$ cat src/rtl/instr_dispatcher_pkg.sv
// Shared definitions for the instruction dispatcher: mode encodings and a width helper.
package instr_dispatcher_pkg;

  localparam logic MODE_STRICT = 1'b0;
  localparam logic MODE_SKIP   = 1'b1;

  // Ceiling log2, floored at 1 so index fields never collapse to zero width.
  function automatic int clog2(input int value);
    int result;
    result = 1;
    while ((1 << result) < value) result++;
    return result;
  endfunction

endpackage

$ cat src/rtl/dispatch_fifo.sv
// Per-lane sync FIFO: push visible at dout the next cycle; push ignored when full, pop ignored when empty.
// An empty FIFO keeps presenting the last word that sat at its head.
module dispatch_fifo
  import instr_dispatcher_pkg::*;
#(
  parameter int DATA_W = 32,
  parameter int DEPTH  = 4,
  localparam int AW    = clog2(DEPTH),
  localparam int CNT_W = AW + 1
) (
  input  logic              clk,
  input  logic              resetn,
  input  logic              push,
  input  logic [DATA_W-1:0] din,
  input  logic              pop,
  output logic [DATA_W-1:0] dout,
  output logic              empty,
  output logic              full,
  output logic [CNT_W-1:0]  count
);

  logic [DATA_W-1:0] mem [DEPTH];
  logic [AW-1:0]     wr_ptr;
  logic [AW-1:0]     rd_ptr;
  logic [DATA_W-1:0] last_head;
  logic              do_push;
  logic              do_pop;

  assign empty   = (count == '0);
  assign full    = (count == CNT_W'(DEPTH));
  assign do_push = push && !full;
  assign do_pop  = pop && !empty;

  always_ff @(posedge clk) begin
    if (!resetn) begin
      wr_ptr    <= '0;
      rd_ptr    <= '0;
      count     <= '0;
      last_head <= '0;
    end else begin
      if (do_push) wr_ptr <= wr_ptr + 1'b1;
      if (do_pop)  rd_ptr <= rd_ptr + 1'b1;
      if (do_push && !do_pop)      count <= count + 1'b1;
      else if (do_pop && !do_push) count <= count - 1'b1;
      if (!empty) last_head <= mem[rd_ptr];
    end
  end

  // Storage is datapath only; validity is tracked by count, so no reset here.
  always_ff @(posedge clk) begin
    if (do_push) mem[wr_ptr] <= din;
  end

  assign dout = empty ? last_head : mem[rd_ptr];

endmodule

$ cat src/rtl/instr_dispatcher.sv
// Spreads an instruction stream over NUM_CH lane FIFOs (strict round-robin or skip-full); 1-cycle latency.
// in_ready is decoded from registered lane counts only; a full target (strict) or all-full (skip) stalls input.
module instr_dispatcher
  import instr_dispatcher_pkg::*;
#(
  parameter int DATA_W  = 32,
  parameter int NUM_CH  = 2,
  parameter int DEPTH   = 4,
  localparam int CH_W   = clog2(NUM_CH),
  localparam int CNT_W  = clog2(DEPTH) + 1
) (
  input  logic                     clk,
  input  logic                     resetn,
  input  logic                     mode,
  input  logic                     in_valid,
  input  logic [DATA_W-1:0]        in_data,
  output logic                     in_ready,
  output logic [NUM_CH-1:0]        out_valid,
  output logic [NUM_CH*DATA_W-1:0] out_data,
  input  logic [NUM_CH-1:0]        out_ready,
  output logic [NUM_CH*CNT_W-1:0]  lane_cnt,
  output logic [CH_W-1:0]          next_lane
);

  logic [NUM_CH-1:0] full;
  logic [NUM_CH-1:0] push;
  logic [CH_W-1:0]   skip_target;
  logic [CH_W-1:0]   target;
  logic              found;
  logic              lane_ok;
  logic              accept;
  int                idx;

  // Priority search over lanes, rotated so the scan starts at next_lane.
  always_comb begin
    found       = 1'b0;
    skip_target = next_lane;
    idx         = 0;
    for (int k = 0; k < NUM_CH; k++) begin
      idx = int'(next_lane) + k;
      if (idx >= NUM_CH) idx = idx - NUM_CH;
      if (!found && !full[idx[CH_W-1:0]]) begin
        found       = 1'b1;
        skip_target = idx[CH_W-1:0];
      end
    end
  end

  assign target   = (mode == MODE_SKIP) ? skip_target : next_lane;
  assign lane_ok  = (mode == MODE_SKIP) ? found : !full[next_lane];
  assign in_ready = resetn && lane_ok;
  assign accept   = in_valid && in_ready;

  always_ff @(posedge clk) begin
    if (!resetn) begin
      next_lane <= '0;
    end else if (accept) begin
      next_lane <= (target == CH_W'(NUM_CH - 1)) ? '0 : target + 1'b1;
    end
  end

  for (genvar i = 0; i < NUM_CH; i++) begin : g_lane
    logic [DATA_W-1:0] dout;
    logic              empty;
    logic [CNT_W-1:0]  count;

    assign push[i] = accept && (target == CH_W'(i));

    dispatch_fifo #(
      .DATA_W (DATA_W),
      .DEPTH  (DEPTH)
    ) u_fifo (
      .clk    (clk),
      .resetn (resetn),
      .push   (push[i]),
      .din    (in_data),
      .pop    (out_ready[i]),
      .dout   (dout),
      .empty  (empty),
      .full   (full[i]),
      .count  (count)
    );

    assign out_valid[i]                 = !empty;
    assign out_data[i*DATA_W +: DATA_W] = dout;
    assign lane_cnt[i*CNT_W +: CNT_W]   = count;
  end

endmodule
$ cat config.mk
export PLATFORM = asap7
export DESIGN_NAME = instr_dispatcher
export DESIGN_NICKNAME = d
export VERILOG_FILES = /design/src/rtl/instr_dispatcher_pkg.sv /design/src/rtl/dispatch_fifo.sv /design/src/rtl/instr_dispatcher.sv
export SDC_FILE = /design/constraint.sdc
export NUM_CORES = 1
export LEC_CHECK = 0
export BUFFER_PORTS_ARGS = -buffer_cell BUFx2_ASAP7_75t_R
export CAP_MARGIN = 10
export CORE_MARGIN = 1
export CORE_UTILIZATION = 50
export CORNER = WC
export DETAILED_ROUTE_END_ITERATION = 8
export PLACE_DENSITY = 0.75
export SKIP_LAST_GASP = 1
export SYNTH_ARGS = -nofsm -noshare
export SYNTH_HDL_FRONTEND = slang
export SYNTH_SLANG_ARGS = --single-unit
$ cat constraint.sdc
# times in ps, capacitances in fF
create_clock -name clk -period 1100 [get_ports clk]
set_clock_uncertainty 5 [all_clocks]
set_input_delay 110 -clock clk [delete_from_list [all_inputs] [get_ports clk]]
set_output_delay 110 -clock clk [all_outputs]
set_load 5 [all_outputs]
# Word level (Yosys, flattened, before mapping)
# Memory sizes are Yosys's and may differ from the RTL's. A register that Yosys moved wholly into a read port is not among the register bits.
# Cells that the tools add are included.
# Widths: inputs -> output; s select.
[totals] reg_bits=79 mem_bits_rw=256 output_inout_bits=74 wordCells=87 n_memories=2
[memory_table] memory="g_lane[0].u_fifo.mem" words=4 word_bits=32 read_ports=1 rd_ports_with_merged_regs=1 write_ports=1 line_no="dispatch_fifo.sv:22" source="logic [DATA_W-1:0] mem [DEPTH];"
[memory_table] memory="g_lane[1].u_fifo.mem" words=4 word_bits=32 read_ports=1 rd_ports_with_merged_regs=1 write_ports=1 line_no="dispatch_fifo.sv:22"
[classes] add_sub_neg=12 order_cmp=5 n_eq_ne=2 n_mux=29 n_bitwise=1 reduce_logical=27
[op_table] operator="$mux 32" n=2
[op_table] operator="$mux 1" n=19
[op_table] operator="$logic_and 1x1->1" n=13
[op_table] operator="$mux 3" n=4
[op_table] operator="$logic_not 1->1" n=10
[op_table] operator="$add 2x1->2 const B" n=4
[op_table] operator="$mux 2" n=4
[op_table] operator="$add 3x1->3 const B" n=2
[op_table] operator="$eq 3x3->1 const B" n=2
[op_table] operator="$logic_not 3->1" n=2
[op_table] operator="$lt 1x2->1 const B" n=3
[op_table] operator="$sub 3x1->3 const B" n=2
[op_table] operator="$reduce_bool 2->1" n=2
[op_table] operator="$add 1x1->2 const B" n=1
[op_table] operator="$ge 1x2->1 const B" n=1
[op_table] operator="$ge 2x2->1 const B" n=1
[op_table] operator="$sub 1x1->1 const B" n=2
[op_table] operator="$add 1x1->1 const B" n=1
[op_table] operator="$not 1->1" n=1

# Depth between registers and ports, before layout
# Gate-level depths: netlist of run 1.
[depth] word_depth=17 ltp_mapped=9

# Cells and area by module
# A second synthesis of run 1 with hierarchy kept.
[hier_totals] cells_unflattened=1866 area_unflattened_um2=233.090
[modules_own_cells] mod="dispatch_fifo" n_inst=2 cells_each=924 area_each_um2=115.692 seq_area_each_um2=49.280
[modules_own_cells] mod="instr_dispatcher" n_inst=1 cells_each=18 area_each_um2=1.706 seq_area_each_um2=0.292

# Least setup slack after synthesis of run 1
# No wires, ideal clock.
[synth_timing] kind="reg-to-reg" start="reg g_lane[0].u_fifo.count[0]" end="reg g_lane[0].u_fifo.count[2]" setup_ps=28.2 t_arrival_ps=472.3 t_required_ps=1066.8 slack_ps=594.5 stages_incl_launch_ff=10 n_path_buf=0 synth_period_minus_slack_ps=505.5 path_cell_list="DFFHQNx1 AND3x1 INVx2 NAND2x1 AND3x1 FAx1 INVx1 AND4x1 OA21x2 OR3x1"
[synth_via] elab_chain_len=14 word_cells_on_any_way=34 cone_classes="add/sub: 2; eq/ne: 1; mux: 14; bitwise: 1; reduce/logical: 16"
[synth_lines] element="from (decl)" line_no="dispatch_fifo.sv:19" source="output logic [CNT_W-1:0] count"
[synth_lines] element="from (signal assigned)" line_no="dispatch_fifo.sv:43" source="if (do_push && !do_pop) count <= count + 1'b1;"
[synth_lines] element="from (signal assigned)" line_no="dispatch_fifo.sv:44" source="else if (do_pop && !do_push) count <= count - 1'b1;"
[synth_lines] element="$eq 3x3->1" line_no="dispatch_fifo.sv:30" source="assign full = (count == CNT_W'(DEPTH));"
[synth_lines] element="$mux 1 (not written as such) (2 in series)" line_no="instr_dispatcher.sv:42" source="if (!found && !full[idx[CH_W-1:0]]) begin"
[synth_lines] element="$logic_not 1->1" line_no="instr_dispatcher.sv:42"
[synth_lines] element="$logic_and 1x1->1" line_no="instr_dispatcher.sv:42"
[synth_lines] element="$mux 1" line_no="instr_dispatcher.sv:42"
[synth_lines] element="$mux 1" line_no="instr_dispatcher.sv:50" source="assign lane_ok = (mode == MODE_SKIP) ? found : !full[next_lane];"
[synth_lines] element="$logic_and 1x1->1" line_no="instr_dispatcher.sv:51" source="assign in_ready = resetn && lane_ok;"
[synth_lines] element="$logic_and 1x1->1" line_no="instr_dispatcher.sv:52" source="assign accept = in_valid && in_ready;"
[synth_lines] element="$logic_and 1x1->1" line_no="instr_dispatcher.sv:67" source="assign push[i] = accept && (target == CH_W'(i));"
[synth_lines] element="$logic_and 1x1->1" line_no="dispatch_fifo.sv:31" source="assign do_push = push && !full;"
[synth_lines] element="$logic_not 1->1" line_no="dispatch_fifo.sv:44"
[synth_lines] element="$logic_and 1x1->1" line_no="dispatch_fifo.sv:44"
[synth_lines] element="$reduce_bool 2->1 (no source line)"
# Several ways; a longest one is shown, not always the timed one. The select of a mux whose other input is x is not followed.
# A chain may end at the register's enable or synchronous reset.

==> impl_metrics.toml, run 1 <==
[outcome]
status = "complete, no violations"

[critical_path]
cp-end-kind = "output pin"
worst_ep_required_time_ps = 985
worstSetupStartpointType = "flip-flop"
worst_path_max_delay_cell = "DFFHQNx3"
worst_r2r_path_depth = 5
cpPeakStageDelay_ps = 179
path_class = "reg2out"
cp_max_fo = 88
cp.arrival_ps = 728
path_cells = "BUFx6f > NAND2x1 > OA211x2 > OR3x1 > OA21x2 > BUFx2"

[route]
ant_nets = 0
avgViaCountPerCell = 7.215
drt-wirelength-per-cell_um = 2.115
first_iter_violations = 356
firstDrtPassIters = 4
wl_um = 4124
routed-via-count = 14070
drc = 0

[sta]
tns_ps = 0
grt_setup_unrepaired = "false"
worstMarginPinSlew_ps = 260.4
finalWorstSetupSlack_ps = 257.3
post-route-min-period_ps = 842.7
clock.fmax_ghz = 1.187
max_slew_margin = 0.1863
period_share = 0.7661
setup_viol = 0
drv_slew = 0
finalHoldViolCount = 0

[synthesis]
synth_compound_area_frac = 0.2168
synthXorXnorAreaFrac = 0.005862
synth_simple_gate_area_frac = 0.2315
synth_comb_area_leader = "simple AND/OR/NAND/NOR gates"
yosys.area_share.adder = 0.0009326
yosysTopAreaCell = "DFFHQNx1"
syn-num-nets = 1753
yosys_warnings = 1
synth_top_area_frac = 0.4517
synthCells = 1714
avgSynthCellArea_sq_um = 0.1277
ys_seq_elements = 339
yosysUniqueCellTypes = 28
synth_area_leaders = "DFFHQNx1 (45%), NAND2x1 (11%), OA21x2 (9.0%)"
syn-cell-area_sq_um = 218.9
ys_seq_area_frac = 0.4517

[global_route]
first_global_vias = 12500
grtUsagem3 = 0.1699
use_m2 = 0.2389
grt_pass1_wl_um = 6421
grt_max_degree = 89
m4_usage = 0.02282
grt-ovfl-total = 0
track_usage = 0.09258
grt-busiest-layer = "M2"

[finish]
fill_cells = 2265
num-nets-final = 1805
drive_above_1_share = 0.3653
diodes = 0
area_delta_synth_final_pct = 6.062
instances_no_fill = 1950

[place]
gp_congestion = 0.5387
io_buffers = 111
dp_hpwl_um = 2534
dp.cells = 1875
pre_cts_ws_ps = 441.4

[power_and_ir_drop]
clockPowerShare = 0.179
ir_worst_vdd_v = 0.001988
p_leak_nw = 2838
pwr_density_cell_nw_per_um2 = 5432
p_sw_frac = 0.3258
switchingPower_w = 0.0004107
internal_power_w = 0.0008473
seqPwrFrac = 0.416
pwr-share-comb = 0.405

[floorplanning]
die_h_um = 22.92
die_x_um = 22.92
fp.dieArea_sq_um = 525.4
start_util = 0.5050
rows = 77
io_pins = 112
core_region_area_sq_um = 433.3

[clock_network]
cts_tree = "done"
cts_buffers = 41
clk_pin_slew_ps = 24
cts.sink_count = 339
cts.htree.levels = 2
cts.path.max_buffers = 3
cts_root_buf = "BUFx4"
ctsResizeCount = 0
insertion_delay_ps = 144

[min_path]
holdCritPathClass = "in2reg"
hold_depth = 2

[flow_run]
drv_cap = 0
[path summary, 6_finish.rpt]
| path | startpoint | to | slack [ps] |
|---|---|---|---|
| max | flip-flop | out_data[3] | 257 |
| min | in_data[21] | g_lane[0].u_fifo.mem[2][21]$_DFFE_PP_ | 13 |
| max reg2reg | g_lane[0].u_fifo.count[0]$_SDFFE_PN0P_ | g_lane[0].u_fifo.mem[3][28]$_DFFE_PP_ | 488 |
| min reg2reg | g_lane[0].u_fifo.mem[3][18]$_DFFE_PP_ | g_lane[0].u_fifo.mem[3][18]$_DFFE_PP_ | 92 |
[routing by layer]
layer,up-vias,routed length (um)
M3,649,1808
M6,0,0
M4,127,381
M5,0,128
M2,7629,1806
M7,-,0
M1,5664,-
[synth_stat cells (all sizes together)]
master and instances:
AO21 135, OR3 68, AND5 1, NAND2 264
INV 210, XNOR2 7, BUF 120, XOR2 1
OA21 193, OR2 1, OA211 131, AND2 108
AO31 1, FA 1, AND3 7, AND4 16
NOR2 101, DFFHQN 339, OR4 8, OA31 2
[registers in the layout (all words and copies together), names as in the netlist, named ones only]
signal                   cells
g_lane.u_fifo.mem          256
g_lane.u_fifo.wr_ptr         4
g_lane.u_fifo.last_head     64
next_lane                    1
g_lane.u_fifo.rd_ptr         4
g_lane.u_fifo.count          6
[worst max-delay path: cells and delay by family, from the launching register on]
kind | cells | cell delay, ps
AOI/OAI and AO/OA | 2 | 99
DFF | 1 | 179
buffers and inverters | 2 | 162
and+or+nand+nor | 2 | 78
[what timing repair did]
item | 4_1_cts | 5_1_grt
setup buffers | 0 | 0
hold buffers | 0 | 2
hold endpoints to repair | 0 | 4
[stage by stage]
stage	util	cell area, sq um	power (W)	hold WS [ps]
floorplan	-	218.9	0.0009596	89.63
global placement	0.5121	221.9	0.001041	91.32
detailed placement	0.5121	221.9	0.001045	91.61
CTS	0.5353	232.0	0.001267	6.155
global route	0.5357	232.1	0.001306	0.1211
finish	0.5357	232.1	0.001261	13.31
[layout by cell type, fill, tap and decap left out, drive strengths merged, types with 2 or more instances in the layout]
cell type	netlist	layout
XNOR2	7	7
INV	210	213
OR3	68	68
AND2	108	108
OA21	193	193
OA31	2	2
NAND2	264	264
AND3	7	7
AO21	135	135
OR4	8	8
NOR2	101	101
DFFHQN	339	339
BUF	120	199
OA211	131	131
AND4	16	16
[kinds of logic after synthesis]
| group | after synthesis |
|---|---|
| AND/OR/NAND/NOR | 574 |
| flip-flops | 339 |
| buffers and inverters | 330 |
| AO/OA/AOI/OAI | 462 |
| XOR/XNOR | 8 |
| adder cells (fa/ha/maj) | 1 |
[area by class of cell]
type | instances | area (sq um) | share of cell area
clock buffers | 70 | 9.827 | 0.04233
flip-flops and latches | 339 | 98.93 | 0.4262
well taps | 154 | 4.491 | 0.01935
multi-input cells | 1045 | 99.61 | 0.4291
clock inverters | 3 | 0.2187 | 0.0009422
repair buffers | 129 | 9.783 | 0.04215
inverters | 210 | 9.273 | 0.03995
[power groups by stage]
stage	clock network [W]	registers [W]	logic (W)
after global placement	0	0.000534	0.000508
after detailed placement	0	0.000534	0.000511
final	0.000226	0.000524	0.000511
after CTS	0.000229	0.000524	0.000514
after floorplan	0	0.000522	0.000437
after global routing	0.000239	0.000530	0.000536
No activity file was read; power rests on OpenSTA's default activity.
==> inputs of run 2 (changes only) <==
- PLACE_DENSITY: 0.75 -> 0.77
- clock period: 1100 -> 760 ps (I/O delays scaled with it)
==> run 2 against run 1 <==
  * Sequential share of layout area is 0.80 points lower
  * Sequential cell count unchanged
  * Worst hold slack worse by 2.5 ps
  * Wire length rose by 2.0%
  * Combinational power is 47% higher
  * Global-route usage rose by 0.29 points
  * Worst setup slack worse by 200 ps
  * First-iteration DRC count is 7.0% lower
  * Final area up 1.9%
  * Register-to-register slack worse by 300 ps
  * Sequential power increased by 44%
==> impl_metrics.toml, run 2 (synthesis gave the netlist of run 1 again) <==
[place]
io_buffers = 111
dp_hpwl_um = 2678
placed_area_sq_um = 223.2
gp_congestion = 0.5521
pre_cts_ws_ps = 200.7
dp.cells = 1887

[clock_network]
cts.htree.levels = 2
cts.path.max_buffers = 3
post-cts-setup-buffer-count = 0
clk_pin_slew_ps = 22
insertion_delay_ps = 143
ctsResizeCount = 0
cts_tree = "done"
cts_buffers = 42
cts.sink_count = 339
cts_root_buf = "BUFx4"

[global_route]
m4_usage = 0.02084
use_m2 = 0.2443
first_global_vias = 13170
grt-busiest-layer = "M2"
grt-ovfl-total = 0
grt_max_degree = 85
grtUsagem3 = 0.1805
grt_pass1_wl_um = 6638
track_usage = 0.09548

[finish]
largest_register_ffs = 256
diodes = 0
drive_above_1_share = 0.3844
area_delta_synth_final_pct = 8.081
reg_top3 = "g_lane.u_fifo.mem: 256 flops, g_lane.u_fifo.last_head: 64 flops, g_lane.u_fifo.count: 6 flops"
layout_common_cells = "DFFHQNx1 (336), NAND2x1 (264), INVx1 (204)"
regMostFlops = "g_lane.u_fifo.mem"
num-nets-final = 1860
mostFrequentLayoutCell = "DFFHQNx1"
instances_no_fill = 2006
final_area_sq_um = 236.5

[floorplanning]
die_x_um = 22.92
rows = 77
start_util = 0.5050
io_pins = 112
fp.dieArea_sq_um = 525.4
die_h_um = 22.92
core_region_area_sq_um = 433.3

[route]
wl_um = 4207
first_iter_violations = 331
routed-via-count = 14390
drt-wirelength-per-cell_um = 2.097
firstDrtPassIters = 4
ant_nets = 0
avgViaCountPerCell = 7.173
drc = 0

[sta]
post-route-min-period_ps = 699.0
finalWorstSetupSlack_ps = 61.05
finalHoldViolCount = 0
period_share = 0.9197
tns_ps = 0
worstMarginPinSlew_ps = 273.0
max_slew_margin = 0.1470
grt_setup_unrepaired = "false"
drv_slew = 0
setup_viol = 0
clock.fmax_ghz = 1.431

[outcome]
status = "complete, no violations"

[min_path]
holdCritPathClass = "in2reg"

[critical_path]
path_class = "reg2out"
cp-end-kind = "output pin"
worst_ep_required_time_ps = 679
cpPeakStageDelay_ps = 106
worst_path_max_delay_cell = "DFFHQNx3"
cp_max_fo = 84
critPathTopFamily = "buffers and inverters"
path_cells = "BUFx5 > OA211x2 > OR3x1 > OA21x2 > BUFx2"
crit_buf_inv = 2
cp.arrival_ps = 618
worstSetupStartpointType = "flip-flop"

[power_and_ir_drop]
ir_worst_vdd_v = 0.003184
p_leak_nw = 2913
pwr_density_cell_nw_per_um2 = 7742
total_power_w = 0.001831

[flow_run]
drv_cap = 0
[run 2: changes by cell type in the layout (fill, tap and decap cells not counted), moves of 2 or more]
cell	previous run	this run
BUFx2	134	182
BUFx3	1	10
BUFx4f	13	10
BUFx6f	2	5
INVx3	3	0
BUFx8	38	40
[run 2: worst min-delay path, stage by stage]
cell	delay, ps
BUFx2	24
BUFx2	40
AO21x1	37
[run 2: worst paths after layout]
check | slack [ps] | startpoint | cells after the start | endpoint
setup reg to reg | 193 | g_lane[0].u_fifo.count[0]$_SDFFE_PN0P_ | 6 | g_lane[0].u_fifo.mem[0][23]$_DFFE_PP_
setup / recovery | 61 | flip-flop | 5 | out_data[59]
hold / removal | 11 | in_data[31] | 3 | g_lane[0].u_fifo.mem[1][31]$_DFFE_PP_
hold reg to reg | 92 | g_lane[0].u_fifo.mem[3][12]$_DFFE_PP_ | 2 | g_lane[0].u_fifo.mem[3][12]$_DFFE_PP_
[run 2: layout make-up]
class / instances / area (sq um)
clock buffers: 75 / 10.13
inverters: 210 / 9.273
multi-input cells: 1045 / 99.61
flip-flops and latches: 339 / 98.93
fillers: 2237 / 196.8
repair buffers: 183 / 14.11
well taps: 154 / 4.491
[run 2: routing by layer]
metal  part of all wire  wire length (um)
M2                 0.44              1832
M4                0.089               374
M5                0.028               119
M3                 0.45              1881
M6                    0                 0
M7                    0                 0
[run 2: power breakdown]
group          switching, W  internal [W]  total [W]  leakage, nW
clock              0.000141      0.000186   0.000327          178
sequential        0.0000925      0.000662   0.000756         1030
combinational      0.000361      0.000386   0.000749         1700
total              0.000595       0.00123    0.00183         2910
[run 2: repair_timing]
| item | in CTS | in global routing |
|---|---|---|
| endpoints found under the setup margin | 0 | 0 |
| hold endpoints to repair | 227 | 25 |
| hold buffers | 34 | 10 |
[run 2: through the flow]
step	hold slack, ps	util
after CTS	0.2212	0.5442
after global routing	0.2139	0.5459
after global placement	91.31	0.5151
after floorplan	83.72	-
final	10.78	0.5459
after detailed placement	91.45	0.5151
